--- config.mk ---
export PLATFORM = ihp-sg13g2
export DESIGN_NAME = alu_issue_flat
export DESIGN_NICKNAME = d
export VERILOG_FILES = /design/src/rtl/alu_issue_if.sv /design/src/rtl/alu_issue.sv /design/src/flat_wrapper.sv
export SDC_FILE = /design/constraint.sdc
export NUM_CORES = 1
export LEC_CHECK = 0
export BUFFER_PORTS_ARGS = -buffer_cell sg13g2_buf_2
export CORE_UTILIZATION = 55
export CTS_BUF_LIST = sg13g2_buf_8
export CTS_CLUSTER_SIZE = 6
export DETAILED_ROUTE_END_ITERATION = 8
export PLACE_DENSITY = 0.88
export SLEW_MARGIN = 30
export SYNTH_ARGS = -nofsm -noshare
export SYNTH_HDL_FRONTEND = slang
export SYNTH_SLANG_ARGS = --single-unit
--- constraint.sdc ---
create_clock -name clk_i -period 4.6 [get_ports clk_i]
set_input_delay 0.92 -clock clk_i [delete_from_list [all_inputs] [get_ports clk_i]]
set_output_delay 0.92 -clock clk_i [all_outputs]
set_load 0.01 [all_outputs]
--- src/rtl/alu_issue_if.sv ---
// Shared ALU/comparator codes and the issue-stage bus: fetch side (ids_*),
// execute side (exs_*), plus writeback retire and flush.
package alu_issue_pkg;
  localparam logic [3:0] ALUOP_ADD  = 4'd0;
  localparam logic [3:0] ALUOP_SUB  = 4'd1;
  localparam logic [3:0] ALUOP_SLL  = 4'd2;
  localparam logic [3:0] ALUOP_SLT  = 4'd3;
  localparam logic [3:0] ALUOP_SLTU = 4'd4;
  localparam logic [3:0] ALUOP_XOR  = 4'd5;
  localparam logic [3:0] ALUOP_SRL  = 4'd6;
  localparam logic [3:0] ALUOP_SRA  = 4'd7;
  localparam logic [3:0] ALUOP_OR   = 4'd8;
  localparam logic [3:0] ALUOP_AND  = 4'd9;
  localparam logic [3:0] ALUOP_MOV  = 4'd10;

  // Condition codes share the BRANCH funct3 encoding so decode is a straight copy.
  localparam logic [2:0] ALUCOND_EQ  = 3'b000;
  localparam logic [2:0] ALUCOND_NE  = 3'b001;
  localparam logic [2:0] ALUCOND_LT  = 3'b100;
  localparam logic [2:0] ALUCOND_GE  = 3'b101;
  localparam logic [2:0] ALUCOND_LTU = 3'b110;
  localparam logic [2:0] ALUCOND_GEU = 3'b111;

  typedef struct packed {
    logic [31:0] left;
    logic [31:0] right;
    logic [31:0] cl;
    logic [31:0] cr;
    logic [3:0]  op;
    logic [2:0]  cop;
    logic [4:0]  rd;
    logic        wr;
    logic        br;
    logic        ill;
  } slot_t;
endpackage

interface alu_issue_if #(parameter int C_XLEN = 32);
  logic              ids_valid_i;
  logic              ids_ready_o;
  logic [31:0]       ids_ins_i;
  logic [C_XLEN-1:0] ids_pc_i;
  logic [C_XLEN-1:0] rs1_data_i;
  logic [C_XLEN-1:0] rs2_data_i;
  logic              exs_valid_o;
  logic              exs_ready_i;
  logic [C_XLEN-1:0] op_left_o;
  logic [C_XLEN-1:0] op_right_o;
  logic [3:0]        op_opcode_o;
  logic [C_XLEN-1:0] cmp_left_o;
  logic [C_XLEN-1:0] cmp_right_o;
  logic [2:0]        cmp_opcode_o;
  logic [4:0]        exs_rd_o;
  logic              exs_wr_en_o;
  logic              exs_branch_o;
  logic              exs_illegal_o;
  logic              wb_valid_i;
  logic [4:0]        wb_rd_i;
  logic              flush_i;

  modport slave (
    input  ids_valid_i, ids_ins_i, ids_pc_i, rs1_data_i, rs2_data_i,
           exs_ready_i, wb_valid_i, wb_rd_i, flush_i,
    output ids_ready_o, exs_valid_o, op_left_o, op_right_o, op_opcode_o,
           cmp_left_o, cmp_right_o, cmp_opcode_o, exs_rd_o, exs_wr_en_o,
           exs_branch_o, exs_illegal_o
  );
  modport master (
    output ids_valid_i, ids_ins_i, ids_pc_i, rs1_data_i, rs2_data_i,
           exs_ready_i, wb_valid_i, wb_rd_i, flush_i,
    input  ids_ready_o, exs_valid_o, op_left_o, op_right_o, op_opcode_o,
           cmp_left_o, cmp_right_o, cmp_opcode_o, exs_rd_o, exs_wr_en_o,
           exs_branch_o, exs_illegal_o
  );
endinterface

--- src/rtl/alu_issue.sv ---
// RV32I decode/issue stage: decodes into an ALU/comparator bundle, holds it in
// a one-deep output slot, and stalls RAW hazards on a 32-entry busy scoreboard.
module alu_issue
  import alu_issue_pkg::*;
#(
  parameter int C_XLEN_X = 5,
  parameter int C_XLEN   = 2**C_XLEN_X
) (
  input  logic        clk_i,
  input  logic        reset_i,
  alu_issue_if.slave  bus
);
  localparam logic [6:0] OPC_OP     = 7'b0110011;
  localparam logic [6:0] OPC_OPIMM  = 7'b0010011;
  localparam logic [6:0] OPC_LUI    = 7'b0110111;
  localparam logic [6:0] OPC_AUIPC  = 7'b0010111;
  localparam logic [6:0] OPC_BRANCH = 7'b1100011;

  logic [31:0] w_ins;
  logic [6:0]  w_opc, w_f7;
  logic [2:0]  w_f3;
  logic [4:0]  w_rd, w_rs1, w_rs2;
  logic [31:0] w_imm_i, w_imm_u, w_imm_b, w_shamt;
  slot_t       w_dec;
  logic        w_rs1_used, w_rs2_used, w_haz, w_ready, w_fire;
  logic [31:0] w_set, w_clr;
  slot_t       r_slot;
  logic        r_vld;
  logic [31:0] r_busy;

  assign w_ins   = bus.ids_ins_i;
  assign w_opc   = w_ins[6:0];
  assign w_rd    = w_ins[11:7];
  assign w_f3    = w_ins[14:12];
  assign w_rs1   = w_ins[19:15];
  assign w_rs2   = w_ins[24:20];
  assign w_f7    = w_ins[31:25];
  assign w_imm_i = {{20{w_ins[31]}}, w_ins[31:20]};
  assign w_imm_u = {w_ins[31:12], 12'b0};
  assign w_imm_b = {{19{w_ins[31]}}, w_ins[31], w_ins[7], w_ins[30:25], w_ins[11:8], 1'b0};
  assign w_shamt = {27'b0, w_ins[24:20]};

  always_comb begin
    w_dec      = '0;
    w_dec.op   = ALUOP_ADD;
    w_dec.cop  = ALUCOND_EQ;
    w_dec.cl   = bus.rs1_data_i;
    w_dec.cr   = bus.rs2_data_i;
    w_dec.rd   = w_rd;
    w_rs1_used = 1'b0;
    w_rs2_used = 1'b0;
    case (w_opc)
      OPC_OP: begin
        w_rs1_used = 1'b1;
        w_rs2_used = 1'b1;
        w_dec.left  = bus.rs1_data_i;
        w_dec.right = bus.rs2_data_i;
        w_dec.wr    = 1'b1;
        case (w_f3)
          3'b000: w_dec.op = w_f7[5] ? ALUOP_SUB : ALUOP_ADD;
          3'b001: w_dec.op = ALUOP_SLL;
          3'b010: w_dec.op = ALUOP_SLT;
          3'b011: w_dec.op = ALUOP_SLTU;
          3'b100: w_dec.op = ALUOP_XOR;
          3'b101: w_dec.op = w_f7[5] ? ALUOP_SRA : ALUOP_SRL;
          3'b110: w_dec.op = ALUOP_OR;
          default: w_dec.op = ALUOP_AND;
        endcase
        w_dec.ill = !((w_f7 == 7'h00) ||
                      ((w_f7 == 7'h20) && ((w_f3 == 3'b000) || (w_f3 == 3'b101))));
      end
      OPC_OPIMM: begin
        w_rs1_used  = 1'b1;
        w_dec.left  = bus.rs1_data_i;
        w_dec.right = w_imm_i;
        w_dec.wr    = 1'b1;
        case (w_f3)
          3'b000: w_dec.op = ALUOP_ADD;
          3'b001: begin
            w_dec.op    = ALUOP_SLL;
            w_dec.right = w_shamt;
            w_dec.ill   = (w_f7 != 7'h00);
          end
          3'b010: w_dec.op = ALUOP_SLT;
          3'b011: w_dec.op = ALUOP_SLTU;
          3'b100: w_dec.op = ALUOP_XOR;
          3'b101: begin
            w_dec.op    = w_f7[5] ? ALUOP_SRA : ALUOP_SRL;
            w_dec.right = w_shamt;
            w_dec.ill   = !((w_f7 == 7'h00) || (w_f7 == 7'h20));
          end
          3'b110: w_dec.op = ALUOP_OR;
          default: w_dec.op = ALUOP_AND;
        endcase
      end
      OPC_LUI: begin
        w_dec.op    = ALUOP_MOV;
        w_dec.right = w_imm_u;
        w_dec.wr    = 1'b1;
      end
      OPC_AUIPC: begin
        w_dec.left  = bus.ids_pc_i;
        w_dec.right = w_imm_u;
        w_dec.wr    = 1'b1;
      end
      OPC_BRANCH: begin
        w_rs1_used  = 1'b1;
        w_rs2_used  = 1'b1;
        w_dec.left  = bus.ids_pc_i;
        w_dec.right = w_imm_b;
        w_dec.cop   = w_f3;
        w_dec.br    = 1'b1;
        w_dec.ill   = (w_f3[2:1] == 2'b01);
      end
      default: w_dec.ill = 1'b1;
    endcase
    if (w_dec.ill) begin
      w_dec.wr  = 1'b0;
      w_dec.br  = 1'b0;
      w_dec.op  = ALUOP_ADD;
      w_dec.cop = ALUCOND_EQ;
    end
    if (w_rd == 5'd0) w_dec.wr = 1'b0;
  end

  // No bypass: a register retiring this cycle still reads as busy.
  assign w_haz   = (w_rs1_used && r_busy[w_rs1]) || (w_rs2_used && r_busy[w_rs2]);
  assign w_ready = !w_haz && (!r_vld || bus.exs_ready_i) && !bus.flush_i;
  assign w_fire  = bus.ids_valid_i && w_ready;

  assign w_set = (w_fire && w_dec.wr) ? (32'd1 << w_rd) : 32'd0;
  assign w_clr = ((bus.wb_valid_i && (bus.wb_rd_i != 5'd0)) ? (32'd1 << bus.wb_rd_i) : 32'd0) |
                 ((bus.flush_i && r_vld && r_slot.wr) ? (32'd1 << r_slot.rd) : 32'd0);

  always_ff @(posedge clk_i) begin
    if (reset_i) begin
      r_vld      <= 1'b0;
      r_busy     <= '0;
      r_slot     <= '0;
      r_slot.op  <= ALUOP_ADD;
      r_slot.cop <= ALUCOND_EQ;
    end else begin
      r_busy <= (r_busy & ~w_clr) | w_set;
      if (bus.flush_i)          r_vld <= 1'b0;
      else if (w_fire) begin
        r_vld  <= 1'b1;
        r_slot <= w_dec;
      end else if (bus.exs_ready_i) r_vld <= 1'b0;
    end
  end

  assign bus.ids_ready_o   = w_ready;
  assign bus.exs_valid_o   = r_vld;
  assign bus.op_left_o     = r_slot.left;
  assign bus.op_right_o    = r_slot.right;
  assign bus.op_opcode_o   = r_slot.op;
  assign bus.cmp_left_o    = r_slot.cl;
  assign bus.cmp_right_o   = r_slot.cr;
  assign bus.cmp_opcode_o  = r_slot.cop;
  assign bus.exs_rd_o      = r_slot.rd;
  assign bus.exs_wr_en_o   = r_slot.wr;
  assign bus.exs_branch_o  = r_slot.br;
  assign bus.exs_illegal_o = r_slot.ill;
endmodule

--- src/flat_wrapper.sv ---
// flat-port wrapper written by rule: the top's interface ports become plain ports
module alu_issue_flat import alu_issue_pkg::*;
#(
  parameter int C_XLEN_X = 5,
  parameter int C_XLEN   = 2**C_XLEN_X
)
  (clk_i, reset_i, bus_ids_valid_i, bus_ids_ins_i, bus_ids_pc_i, bus_rs1_data_i, bus_rs2_data_i, bus_exs_ready_i, bus_wb_valid_i, bus_wb_rd_i, bus_flush_i, bus_ids_ready_o, bus_exs_valid_o, bus_op_left_o, bus_op_right_o, bus_op_opcode_o, bus_cmp_left_o, bus_cmp_right_o, bus_cmp_opcode_o, bus_exs_rd_o, bus_exs_wr_en_o, bus_exs_branch_o, bus_exs_illegal_o);
  alu_issue_if #(.C_XLEN(C_XLEN)) bus_i ();
  input  logic clk_i;
  input  logic reset_i;
  input wire logic [$bits(bus_i.ids_valid_i)-1:0] bus_ids_valid_i;
  input wire logic [$bits(bus_i.ids_ins_i)-1:0] bus_ids_ins_i;
  input wire logic [$bits(bus_i.ids_pc_i)-1:0] bus_ids_pc_i;
  input wire logic [$bits(bus_i.rs1_data_i)-1:0] bus_rs1_data_i;
  input wire logic [$bits(bus_i.rs2_data_i)-1:0] bus_rs2_data_i;
  input wire logic [$bits(bus_i.exs_ready_i)-1:0] bus_exs_ready_i;
  input wire logic [$bits(bus_i.wb_valid_i)-1:0] bus_wb_valid_i;
  input wire logic [$bits(bus_i.wb_rd_i)-1:0] bus_wb_rd_i;
  input wire logic [$bits(bus_i.flush_i)-1:0] bus_flush_i;
  output wire logic [$bits(bus_i.ids_ready_o)-1:0] bus_ids_ready_o;
  output wire logic [$bits(bus_i.exs_valid_o)-1:0] bus_exs_valid_o;
  output wire logic [$bits(bus_i.op_left_o)-1:0] bus_op_left_o;
  output wire logic [$bits(bus_i.op_right_o)-1:0] bus_op_right_o;
  output wire logic [$bits(bus_i.op_opcode_o)-1:0] bus_op_opcode_o;
  output wire logic [$bits(bus_i.cmp_left_o)-1:0] bus_cmp_left_o;
  output wire logic [$bits(bus_i.cmp_right_o)-1:0] bus_cmp_right_o;
  output wire logic [$bits(bus_i.cmp_opcode_o)-1:0] bus_cmp_opcode_o;
  output wire logic [$bits(bus_i.exs_rd_o)-1:0] bus_exs_rd_o;
  output wire logic [$bits(bus_i.exs_wr_en_o)-1:0] bus_exs_wr_en_o;
  output wire logic [$bits(bus_i.exs_branch_o)-1:0] bus_exs_branch_o;
  output wire logic [$bits(bus_i.exs_illegal_o)-1:0] bus_exs_illegal_o;
  assign bus_i.ids_valid_i = bus_ids_valid_i;
  assign bus_i.ids_ins_i = bus_ids_ins_i;
  assign bus_i.ids_pc_i = bus_ids_pc_i;
  assign bus_i.rs1_data_i = bus_rs1_data_i;
  assign bus_i.rs2_data_i = bus_rs2_data_i;
  assign bus_i.exs_ready_i = bus_exs_ready_i;
  assign bus_i.wb_valid_i = bus_wb_valid_i;
  assign bus_i.wb_rd_i = bus_wb_rd_i;
  assign bus_i.flush_i = bus_flush_i;
  assign bus_ids_ready_o = bus_i.ids_ready_o;
  assign bus_exs_valid_o = bus_i.exs_valid_o;
  assign bus_op_left_o = bus_i.op_left_o;
  assign bus_op_right_o = bus_i.op_right_o;
  assign bus_op_opcode_o = bus_i.op_opcode_o;
  assign bus_cmp_left_o = bus_i.cmp_left_o;
  assign bus_cmp_right_o = bus_i.cmp_right_o;
  assign bus_cmp_opcode_o = bus_i.cmp_opcode_o;
  assign bus_exs_rd_o = bus_i.exs_rd_o;
  assign bus_exs_wr_en_o = bus_i.exs_wr_en_o;
  assign bus_exs_branch_o = bus_i.exs_branch_o;
  assign bus_exs_illegal_o = bus_i.exs_illegal_o;
  alu_issue #(.C_XLEN_X(C_XLEN_X), .C_XLEN(C_XLEN)) u_core (.clk_i(clk_i), .reset_i(reset_i), .bus(bus_i));
endmodule
Yosys cells after proc, flatten, opt, wreduce, memory -nomap -nowiden
Cells that the tools add are included.
{"block": "word_totals", "reg_bits": 176, "out_inout_bits": 145, "elab_cells": 97}
{"block": "classes", "n_lt_le_gt_ge": 2, "eq_ne": 13, "shifts": 3, "mux": 27, "bitwise": 5, "n_reduce_logical": 35}
{"operator": "32-bit two-way mux", "n": 4}
{"operator": "32-bit one-hot mux with 4 select lines", "n": 1}
{"operator": "1-bit by 5-bit left shift with 32-bit output, first input constant", "n": 3}
{"operator": "32-bit OR", "n": 2}
{"operator": "32-bit one-hot mux with 2 select lines", "n": 1}
{"operator": "4-bit one-hot mux with 7 select lines", "n": 2}
{"operator": "32-bit bitwise AND", "n": 1}
{"operator": "32-bit NOT", "n": 1}
{"operator": "7-bit by 6-bit == test with 1-bit output, second input constant", "n": 3}
{"operator": "7-bit by 5-bit == test with 1-bit output, second input constant", "n": 2}
{"operator": "5-bit by 6-bit < comparator with 1-bit output, second input constant", "n": 2}
{"operator": "4-bit one-hot mux with 3 select lines", "n": 1}
{"operator": "2-bit OR reduction", "n": 6}
{"operator": "1-bit two-way mux", "n": 11}
{"operator": "1-bit binary-select mux with 5-bit select", "n": 2}
{"operator": "1-bit logical AND", "n": 10}
{"operator": "3-bit == test, second input constant", "n": 3}
{"operator": "7-bit == test, second input constant", "n": 1}
{"operator": "7-bit zero test", "n": 1}
{"operator": "7-bit two-way mux", "n": 1}
{"operator": "7-bit nonzero test", "n": 1}
{"operator": "3-bit by 2-bit == test with 1-bit output, second input constant", "n": 2}
{"operator": "1-bit zero test", "n": 5}
{"operator": "5-bit zero test", "n": 1}
{"operator": "other kinds (14)", "n": 18}

Depth between registers and ports, before layout
Gate-level depths: netlist (run 1).
{"block": "depth", "depth_word": 12, "mapped_depth": 12}

Worst setup path before layout (run 1)
OpenSTA, ideal clock, no wires.
{"block": "synth_path", "path_kind": "input -> output", "from": "in bus_ids_ins_i[21]", "to": "out bus_ids_ready_o", "t_arrival_ns": 1.829, "t_required_ns": 3.680, "path_slack_ns": 1.851, "path_stages": 9, "path_cell_list": "buf_8 > buf_16 > mux2_1 > mux4_1 > o21ai_1 > or4_1 > buf_2 > nand2_1 > nor3_1"}
{"block": "synth_between", "elab_chain_cells": 7}
{"item": "start, declared", "line_no": "flat_wrapper.sv:12", "rtl": "input wire logic [$bits(bus_i.ids_ins_i)-1:0] bus_ids_ins_i;"}
{"item": "1-bit binary-select mux with 5-bit select", "line_no": "alu_issue.sv:127", "rtl": "assign w_haz = (w_rs1_used && r_busy[w_rs1]) || (w_rs2_used && r_busy[w_rs2]);"}
{"item": "1-bit two-way mux (implied by the code)", "line_no": "alu_issue.sv:127"}
{"item": "1-bit logical AND", "line_no": "alu_issue.sv:127"}
{"item": "1-bit logical OR", "line_no": "alu_issue.sv:127"}
{"item": "1-bit zero test", "line_no": "alu_issue.sv:128", "rtl": "assign w_ready = !w_haz && (!r_vld || bus.exs_ready_i) && !bus.flush_i;"}
{"item": "1-bit logical AND (2 in a row)", "line_no": "alu_issue.sv:128"}
{"item": "end, declared", "line_no": "flat_wrapper.sv:20", "rtl": "output wire logic [$bits(bus_i.ids_ready_o)-1:0] bus_ids_ready_o;"}
Every way passes these cells. The select of a mux whose other input is x is not followed.

Final worst setup path (run 1)
{"block": "layout_path", "from": "in bus_ids_ins_i[15]", "to": "out bus_ids_ready_o"}
The elaborated chain is that of the path after synthesis.

==> results of run 1 <==
==> registers in the layout, indices dropped and copies added (netlist names) <==
register	count
u_core.bus.exs_illegal_o	1
u_core.bus.op_opcode_o	4
u_core.bus.cmp_left_o	32
u_core.bus.op_left_o	32
u_core.r_busy	32
u_core.bus.cmp_right_o	32
u_core.bus.exs_wr_en_o	1
u_core.bus.exs_valid_o	1
u_core.bus.op_right_o	32
u_core.bus.cmp_opcode_o	3
u_core.bus.exs_rd_o	5
u_core.bus.exs_branch_o	1
==> layout make-up <==
class,count,area (sq um),share of cell area
multi-input combinational,811,9190,0.388
sequential,176,8620,0.364
timing repair buffer,385,3310,0.140
tie,176,1280,0.0539
clock buffer,49,1160,0.0488
clock inverter,16,87.1,0.00367
inverter,11,59.9,0.00253
==> where the power goes <==
part           internal, mW  total, mW  switching (mW)
combinational         0.149      0.307           0.158
clock                 0.791       1.26           0.474
sequential             2.11       2.13          0.0134
total                  3.05       3.70           0.645
==> worst paths after layout <==
path | from | end
min reg2reg | u_core.r_busy[0] | u_core.r_busy[0]
max reg2reg | u_core.r_busy[11] | u_core.bus.cmp_left_o[3]
min | u_core.r_busy[0] | u_core.r_busy[0]
max | bus_ids_ins_i[15] | bus_ids_ready_o
==> layer usage <==
layer | vias to the layer above | routed length (um)
Metal5 | - | 39
Metal4 | 7 | 2430
Metal3 | 360 | 21500
Metal2 | 4366 | 24500
Metal1 | 4809 | -
==> cell usage after synthesis (all sizes together) (8+ instances only) <==
library cell,instances,area share
mux2,155,0.15
nor3,22,0.011
inv,11,0.0031
a21oi,55,0.026
buf,113,0.073
o21ai,62,0.029
nor4,8,0.0045
nor2,62,0.024
dfrbpq,176,0.45
and2,11,0.0052
a22oi,65,0.037
nand2b,18,0.0085
nor2b,219,0.10
nand2,80,0.030
mux4,15,0.030
==> critical path, delay by kind of cell <==
kind / cells / cell delay (ns)
buf+inv: 3 / 0.43
mux: 1 / 0.29
simple gates: 2 / 0.25
compound gates: 3 / 0.42
==> per-stage QoR <==
| step | instances | power [mW] | setup slack [ns] | area, sq um | hold slack, ns |
|---|---|---|---|---|---|
| floorplan | 1287 | 2.35 | 1.85 | 20600 | 0.269 |
| global placement | 1559 | 2.44 | 1.44 | 22500 | 0.284 |
| detailed placement | 1559 | 2.44 | 1.33 | 22500 | 0.282 |
| CTS | 1624 | 3.69 | 1.42 | 23700 | 0.293 |
| global route | 1624 | 3.79 | 1.29 | 23700 | 0.312 |
| finish | 1624 | 3.70 | 1.37 | 23700 | 0.296 |
==> logic make-up after synthesis <==
| kind of cell | Yosys count | synth area share |
|---|---|---|
| AOI/OAI and AO/OA | 186 | 0.0945 |
| xor gates and xnor gates | 2 | 0.00151 |
| buffers and inverters | 124 | 0.0760 |
| DFF | 176 | 0.447 |
| muxes | 170 | 0.175 |
| other | 1 | 0.000376 |
| and+or+nand+nor | 453 | 0.205 |
==> impl_metrics.env, run 1 <==
export IMPL_cts_inserted_buffers=49
export IMPL_worstPathRequired_ns=3.68
export IMPL_final_nets=1749
export IMPL_initial_core_util=0.558
export IMPL_clkLatencyLatePin_ns=0.31
export IMPL_io_pins=284
export IMPL_ff2ff_path_depth=9
export IMPL_holdCritPathClass="flop to flop"
export IMPL_rsz0062_at_grt="no"
export IMPL_final_cell_mix="buf_2, nor2b_1, dfrbpq_1, tiehi, mux2_1"
export IMPL_use_metal3=0.199
export IMPL_netlist_area_sq_um=19300
export IMPL_num_rows=49
export IMPL_cp_slowest_stage_delay_ns=0.29
export IMPL_layout_drive_gt1_share=0.206
export IMPL_htree_levels=5
export IMPL_fin_util=0.685
export IMPL_cts_tree="done"
export IMPL_drtAntennaViolNets=0
export IMPL_clock_root_buffer="buf_8"
export IMPL_die_area_sq_um=49400
export IMPL_timing_final_crit_share=0.701
export IMPL_routed_wl_mm=48.5
export IMPL_top_usage_layer="Metal2"
export IMPL_ys_types=34
export IMPL_hold_buffers=0
export IMPL_cts_clk_slew_worst_paths_ns=0.03
export IMPL_ys_seq_area_frac=0.447
export IMPL_holdPathStages=1
export IMPL_skew_ns=0.0101
export IMPL_grt_pass1_vias=9560
export IMPL_die_w_um=222
export IMPL_tns_ns=0
export IMPL_synth_seq_cells=176
export IMPL_critPathSlowestCell="mux4_1"
export IMPL_grt_pass1_wl_mm=70.7
export IMPL_r2r_slack_ns=2.28
export IMPL_drv_fanout=1
export IMPL_ir_drop_mv=1.69
export IMPL_critPathLaunchType="input pin"
export IMPL_die_h_um=222
export IMPL_use_metal2=0.312
export IMPL_crit_type="input pin to primary output"
export IMPL_ys_warn_count=1
export IMPL_area_growth_pct=22.9
export IMPL_n_antenna_cell=0
export IMPL_violations="fanout limit"
export IMPL_grt_max_degree=17
export IMPL_static_leakage_power_nw=831
export IMPL_pwr_density_cell_nw_per_um2=156
export IMPL_numPortBuffers=283
export IMPL_grt_remaining_overflow=0
export IMPL_syn_instance_count=1112
export IMPL_post_cts_resized=0
export IMPL_cts_setup_buffers=0
export IMPL_cp_max_fo=7
export IMPL_synth_main_ff_cell="dfrbpq_1"
export IMPL_tap_cells=0
export IMPL_drv_cap=0
export IMPL_cts_sinks=176
export IMPL_setup_viol=0
export IMPL_maxSlewViolCount=0
export IMPL_viasPerCell=5.88
export IMPL_finalHoldViolCount=0
export IMPL_wl_per_cell_um=29.9
export IMPL_slew_headroom=0.781
export IMPL_worst_pin_slew_ns=0.550
export IMPL_grt_use_metal4=0.00427
export IMPL_run_status="finished with violations"
export IMPL_clock_path_buffers=3
export IMPL_final_common_cell="buf_2"
export IMPL_worstPathCellList="buf_2 -> buf_1 -> mux4_1 -> a221oi_1 -> a221oi_1 -> o21ai_1 -> nand2_1 -> nor3_1 -> buf_2"
export IMPL_track_usage=0.126
export IMPL_first_pass_iters=5
export IMPL_period_minus_slack_ns=3.23
export IMPL_gp_congestion=0.583
export IMPL_synth_avg_cell_area_sq_um=17.3
export IMPL_nFillCells=1615
export IMPL_antenna_found_initial=0
export IMPL_fmax_mhz=310
export IMPL_drc=0
export IMPL_crit_arrival_ns=2.31
export IMPL_coreArea_sq_um=34600
export IMPL_via_count=9542
export IMPL_worstSetupEndpointType="primary output"
export IMPL_dp_final_hpwl_mm=39.3
export IMPL_drt_iter0_drc=609
(Power assumes the default switching activity.)
==> run 2: changes to the inputs <==
==> constraint.sdc (replaced) <==
create_clock -name clk_i -period 3.1 [get_ports clk_i]
set_input_delay 0.62 -clock clk_i [delete_from_list [all_inputs] [get_ports clk_i]]
set_output_delay 0.62 -clock clk_i [all_outputs]
set_load 0.01 [all_outputs]
==> run 2 against run 1 <==
  * The run still ends with fanout limit unresolved
  * Die area is the same
  * Final area rose by 0.21%
  * Cell count grew 0.31%
  * Clock-buffer cell count did not move
  * Global-route usage about the same
  * Flip-flop and latch count is the same
  * Wire length decreased by 1.2%
  * First-iteration DRC count is 20% higher
  * Register-to-register slack got worse by 1.2 ns
  * Critical path type unchanged
  * Highest routed layer unchanged
==> impl_metrics.env, run 2 (same netlist as run 1, synthesis figures left out) <==
export IMPL_run_status="finished with violations"
export IMPL_violations="fanout limit"
export IMPL_n_antenna_cell=0
export IMPL_maxSlewViolCount=0
export IMPL_wl_per_cell_um=29.4
export IMPL_io_pins=284
export IMPL_final_cell_mix="buf_2, nor2b_1, dfrbpq_1, tiehi, mux2_1"
export IMPL_nFillCells=1632
export IMPL_viasPerCell=5.97
export IMPL_antenna_found_initial=0
export IMPL_drt_iter0_drc=732
export IMPL_tns_ns=0
export IMPL_skew_ns=0.00845
export IMPL_r2r_start="u_core.r_busy[11]"
export IMPL_dpl_cell_count=1564
export IMPL_fin_util=0.687
export IMPL_crit_arrival_ns=2.01
export IMPL_drv_cap=0
export IMPL_initial_core_util=0.558
export IMPL_worstSetupEndpointType="primary output"
export IMPL_dp_final_hpwl_mm=38.8
export IMPL_final_nets=1754
export IMPL_routed_wl_mm=48.0
export IMPL_area_growth_pct=23.2
export IMPL_cts_clk_slew_worst_paths_ns=0.03
export IMPL_fmax_mhz=380
export IMPL_post_cts_resized=0
export IMPL_hold_ws_ns=0.310
export IMPL_clkLatencyLatePin_ns=0.31
export IMPL_cp_max_fo=8
export IMPL_first_pass_iters=5
export IMPL_clock_path_buffers=3
export IMPL_ff2ff_path_depth=8
export IMPL_critPathLaunchType="input pin"
export IMPL_period_minus_slack_ns=2.63
export IMPL_num_rows=49
export IMPL_pwr_density_cell_nw_per_um2=231
export IMPL_htree_levels=5
export IMPL_track_usage=0.126
export IMPL_grt_pass1_wl_mm=70.9
export IMPL_die_area_sq_um=49400
export IMPL_drc=0
export IMPL_numPortBuffers=283
export IMPL_fin_area_sq_um=23800
export IMPL_tap_cells=0
export IMPL_setup_slack_ns=0.466
export IMPL_gp_congestion=0.582
export IMPL_dp_slack_ns=0.400
export IMPL_final_cell_count_no_fill=1629
export IMPL_cts_tree="done"
export IMPL_rsz0062_at_grt="no"
export IMPL_setup_viol=0
export IMPL_holdCritPathClass="flop to flop"
export IMPL_hold_path_end="u_core.r_busy[0]"
export IMPL_slew_headroom=0.774
export IMPL_coreArea_sq_um=34600
export IMPL_drv_fanout=1
export IMPL_grt_remaining_overflow=0
export IMPL_layout_drive_gt1_share=0.208
export IMPL_cts_setup_buffers=0
export IMPL_drtAntennaViolNets=0
export IMPL_timing_final_crit_share=0.850
export IMPL_cts_sinks=176
export IMPL_grt_max_degree=17
export IMPL_grt_pass1_vias=9739
export IMPL_hold_start="u_core.r_busy[0]"
export IMPL_die_w_um=222
export IMPL_static_leakage_power_nw=825
export IMPL_cts_inserted_buffers=49
export IMPL_clock_root_buffer="buf_8"
export IMPL_r2r_slack_ns=1.13
export IMPL_via_count=9718
export IMPL_die_h_um=222
export IMPL_crit_type="input pin to primary output"
export IMPL_dpl_instance_area_sq_um=22500
export IMPL_ir_drop_mv=3.46
export IMPL_reg2reg_to="u_core.bus.cmp_right_o[1]"
export IMPL_holdPathStages=1
export IMPL_finalHoldViolCount=0
export IMPL_worst_pin_slew_ns=0.568
export IMPL_hold_buffers=0
export IMPL_worstPathRequired_ns=2.48
export IMPL_total_power_mw=5.49
export IMPL_final_common_cell="buf_2"
## run 2: changes by cell type in the layout (fill, tap and decap cells not counted), sizes merged
cell | before | now
buf | 434 | 439
## run 2: how the worst max path moves through the flow
stage | from | end | slack, ns | depth (start not counted)
CTS | bus_ids_ins_i[21] | bus_ids_ready_o | 0.52 | 10
global placement | bus_ids_ins_i[21] | u_core.bus.cmp_left_o[29] | 0.51 | 11
detailed placement | bus_ids_ins_i[21] | u_core.bus.cmp_right_o[1] | 0.40 | 11
finish | bus_ids_ins_i[21] | bus_ids_ready_o | 0.47 | 10
floorplan | bus_ids_ins_i[21] | bus_ids_ready_o | 0.95 | 9
global route | bus_ids_ins_i[21] | bus_ids_ready_o | 0.39 | 10
## run 2: layout make-up
| type | instances | area [sq um] | area share |
|---|---|---|---|
| inverter | 11 | 59.9 | 0.00252 |
| sequential | 176 | 8620 | 0.363 |
| tie | 176 | 1280 | 0.0538 |
| timing repair buffer | 390 | 3360 | 0.141 |
| clock inverter | 16 | 87.1 | 0.00367 |
| multi-input combinational | 811 | 9190 | 0.387 |
| clock buffer | 49 | 1160 | 0.0487 |
## run 2: per-layer routing
layer	part of all wire	global-route usage	routed length, um
Metal2	0.49	0.309	23500
Metal3	0.45	0.200	21700
Metal4	0.059	0.00462	2820
Metal5	0.000021	0	1
## run 2: where the power goes
group	switching [mW]	internal (mW)	total (mW)
registers	0.0198	3.14	3.16
logic	0.233	0.223	0.456
clock network	0.704	1.17	1.88
## run 2: worst max-delay path: stages
cell,delay (ns)
buf_2,0.08
buf_1,0.27
buf_1,0.18
mux4_1,0.15
mux2_1,0.12
nor3_1,0.09
or4_1,0.17
nand2_1,0.12
nor3_1,0.10
buf_2,0.11
==> run 3: changes to the inputs <==
--- a/config.mk
+++ b/config.mk
@@ -6,11 +6,11 @@
 export NUM_CORES = 1
 export LEC_CHECK = 0
 export BUFFER_PORTS_ARGS = -buffer_cell sg13g2_buf_2
-export CORE_UTILIZATION = 55
+export CORE_UTILIZATION = 51
 export CTS_BUF_LIST = sg13g2_buf_8
 export CTS_CLUSTER_SIZE = 6
 export DETAILED_ROUTE_END_ITERATION = 8
-export PLACE_DENSITY = 0.88
+export PLACE_DENSITY = 0.86
 export SLEW_MARGIN = 30
 export SYNTH_ARGS = -nofsm -noshare
 export SYNTH_HDL_FRONTEND = slang
==> constraint.sdc (replaced) <==
create_clock -name clk_i -period 2.25 [get_ports clk_i]
set_input_delay 0.45 -clock clk_i [delete_from_list [all_inputs] [get_ports clk_i]]
set_output_delay 0.45 -clock clk_i [all_outputs]
set_load 0.01 [all_outputs]
==> run 3 against run 2 <==
  * The flow still finishes with violations (fanout limit)
  * Highest routed layer unchanged
  * Non-clock buffer count rose by 15
  * First-iteration DRC count is 3.4% higher
  * Sequential power up 38%
  * Flip-flop and latch count stayed put
  * Largest cell class unchanged
  * Wire length is 2.1% higher
  * Clock-buffer cell count did not move
  * Cell count grew 0.92%
  * Critical path type unchanged
==> impl_metrics.env, run 3 (same netlist as run 1, synthesis figures left out) <==
export IMPL_layout_drive_gt1_share=0.215
export IMPL_crit_path_start="bus_ids_ins_i[16]"
export IMPL_setup_slack_ns=0.0711
export IMPL_area_growth_pct=24.6
export IMPL_final_cell_mix="buf_2, nor2b_1, dfrbpq_1, tiehi, mux2_1"
export IMPL_critPathSlowestCell="mux4_1"
export IMPL_r2r_slack_ns=0.43
export IMPL_die_area_sq_um=52700
export IMPL_holdCritPathClass="flop to flop"
export IMPL_cts_tree="done"
export IMPL_cts_inserted_buffers=49
export IMPL_numPortBuffers=283
export IMPL_worstPathCellList="buf_2 -> mux4_1 -> a221oi_1 -> a221oi_1 -> o21ai_1 -> nand2_1 -> nor3_1 -> buf_2"
export IMPL_finalHoldViolCount=0
export IMPL_timing_final_crit_share=0.968
export IMPL_slew_headroom=0.800
export IMPL_wl_metal3_mm=22.2
export IMPL_drv_cap=0
export IMPL_clkPwrFrac=0.343
export IMPL_critPathLaunchType="input pin"
export IMPL_clock_path_buffers=3
export IMPL_die_w_um=229
export IMPL_final_nets=1769
export IMPL_drt_iter0_drc=757
export IMPL_p_sw_frac=0.176
export IMPL_drv_fanout=1
export IMPL_cts_setup_buffers=0
export IMPL_num_rows=51
export IMPL_intPower_mw=6.26
export IMPL_tap_cells=0
export IMPL_wl_metal4_mm=2.68
export IMPL_track_usage=0.119
export IMPL_coreArea_sq_um=37400
export IMPL_initial_core_util=0.516
export IMPL_drtAntennaViolNets=0
export IMPL_setup_viol=0
export IMPL_wl_per_cell_um=29.8
export IMPL_drc=0
export IMPL_skew_ns=0.0107
export IMPL_pwr_share_seq=0.572
export IMPL_total_power_mw=7.60
export IMPL_first_pass_iters=4
export IMPL_combPwrFrac=0.086
export IMPL_maxSlewViolCount=0
export IMPL_clock_root_buffer="buf_8"
export IMPL_p_switching_mw=1.34
export IMPL_post_cts_resized=0
export IMPL_die_h_um=229
export IMPL_worst_pin_slew_ns=0.502
export IMPL_period_minus_slack_ns=2.18
export IMPL_grt_pass1_vias=9793
export IMPL_worstSetupEndpointType="primary output"
export IMPL_cts_sinks=176
export IMPL_antenna_found_initial=0
export IMPL_crit_type="input pin to primary output"
export IMPL_violations="fanout limit"
export IMPL_io_pins=284
export IMPL_viasPerCell=5.92
export IMPL_fmax_mhz=459
export IMPL_worstPathRequired_ns=1.80
export IMPL_grt_max_degree=17
export IMPL_static_leakage_power_nw=994
export IMPL_regArea_sq_um=8620
export IMPL_htree_levels=5
export IMPL_dp_slack_ns=0.0108
export IMPL_crit_arrival_ns=1.73
export IMPL_fin_util=0.643
export IMPL_grt_pass1_wl_mm=71.7
export IMPL_run_status="finished with violations"
export IMPL_wl_metal2_mm=24.1
export IMPL_pwr_density_cell_nw_per_um2=316
export IMPL_final_common_cell="buf_2"
export IMPL_ir_drop_mv=3.37
export IMPL_cp_max_fo=8
export IMPL_reg2reg_to="u_core.bus.cmp_right_o[16]"
export IMPL_multi_input_area_sq_um=9190
export IMPL_routed_wl_mm=49.0
export IMPL_cts_clk_slew_worst_paths_ns=0.03
export IMPL_tns_ns=0
export IMPL_rsz0062_at_grt="no"
export IMPL_n_antenna_cell=0
export IMPL_grt_remaining_overflow=0
export IMPL_r2r_start="u_core.r_busy[9]"
export IMPL_clkLatencyLatePin_ns=0.31
export IMPL_ff2ff_path_depth=8
export IMPL_cp_slowest_stage_delay_ns=0.27
export IMPL_critPathCapture="bus_ids_ready_o"
export IMPL_via_count=9730
export IMPL_dp_final_hpwl_mm=40.0
export IMPL_nFillCells=1815
export IMPL_hold_buffers=0
export IMPL_gp_congestion=0.567
## run 3: cell types whose count changed in the layout (fill, tap and decap cells not counted), sizes merged
cell,previous run,this run
buf,439,454
## run 3: power by group through the flow
stage          Clock, mW  Sequential [mW]  Combinational, mW
6_report            2.61             4.35              0.651
5_1_grt             2.74             4.35              0.699
4_1_cts             2.61             4.35              0.640
3_5_place_dp           0             4.38              0.637
3_3_place_gp           0             4.38              0.624
2_1_floorplan          0             4.39              0.425
## run 3: worst min-delay path by stage
stage	from	end	slack, ns	depth (start not counted)
after floorplan	u_core.r_busy[0]	u_core.r_busy[0]	0.27	1
after global placement	u_core.r_busy[0]	u_core.r_busy[0]	0.29	1
after detailed placement	u_core.r_busy[0]	u_core.r_busy[0]	0.29	1
after CTS	u_core.r_busy[0]	u_core.r_busy[0]	0.30	1
after global routing	bus_exs_ready_i	u_core.bus.exs_valid_o	0.31	3
final	u_core.r_busy[0]	u_core.r_busy[0]	0.30	1
## run 3: stage by stage
| stage | hold WS, ns | instances | area [sq um] |
|---|---|---|---|
| finish | 0.301 | 1644 | 24000 |
| global placement | 0.292 | 1579 | 22800 |
| floorplan | 0.269 | 1287 | 20600 |
| CTS | 0.299 | 1644 | 24000 |
| global route | 0.309 | 1644 | 24000 |
| detailed placement | 0.291 | 1579 | 22800 |
## run 3: worst max-delay path: cells and delay by family
family | cells | cell delay (ns)
buffers and inverters | 2 | 0.27
AND/OR/NAND/NOR | 2 | 0.29
AO/OA/AOI/OAI | 3 | 0.45
multiplexers | 1 | 0.27
## run 3: final cells by class
| cell class | count | share of cell area |
|---|---|---|
| Inverter | 11 | 0.00249 |
| Clock buffer | 49 | 0.0481 |
| Tie cell | 176 | 0.0532 |
| Clock inverter | 16 | 0.00363 |
| Timing Repair Buffer | 405 | 0.151 |
| Sequential cell | 176 | 0.359 |
| Multi-Input combinational cell | 811 | 0.383 |
## run 3: routing by layer
layer,vias to the layer above,part of all wire,global-route usage
Metal4,4,0.055,0.00415
Metal3,432,0.45,0.191
Metal5,-,0.00020,0
Metal2,4450,0.49,0.291
Metal1,4844,-,-
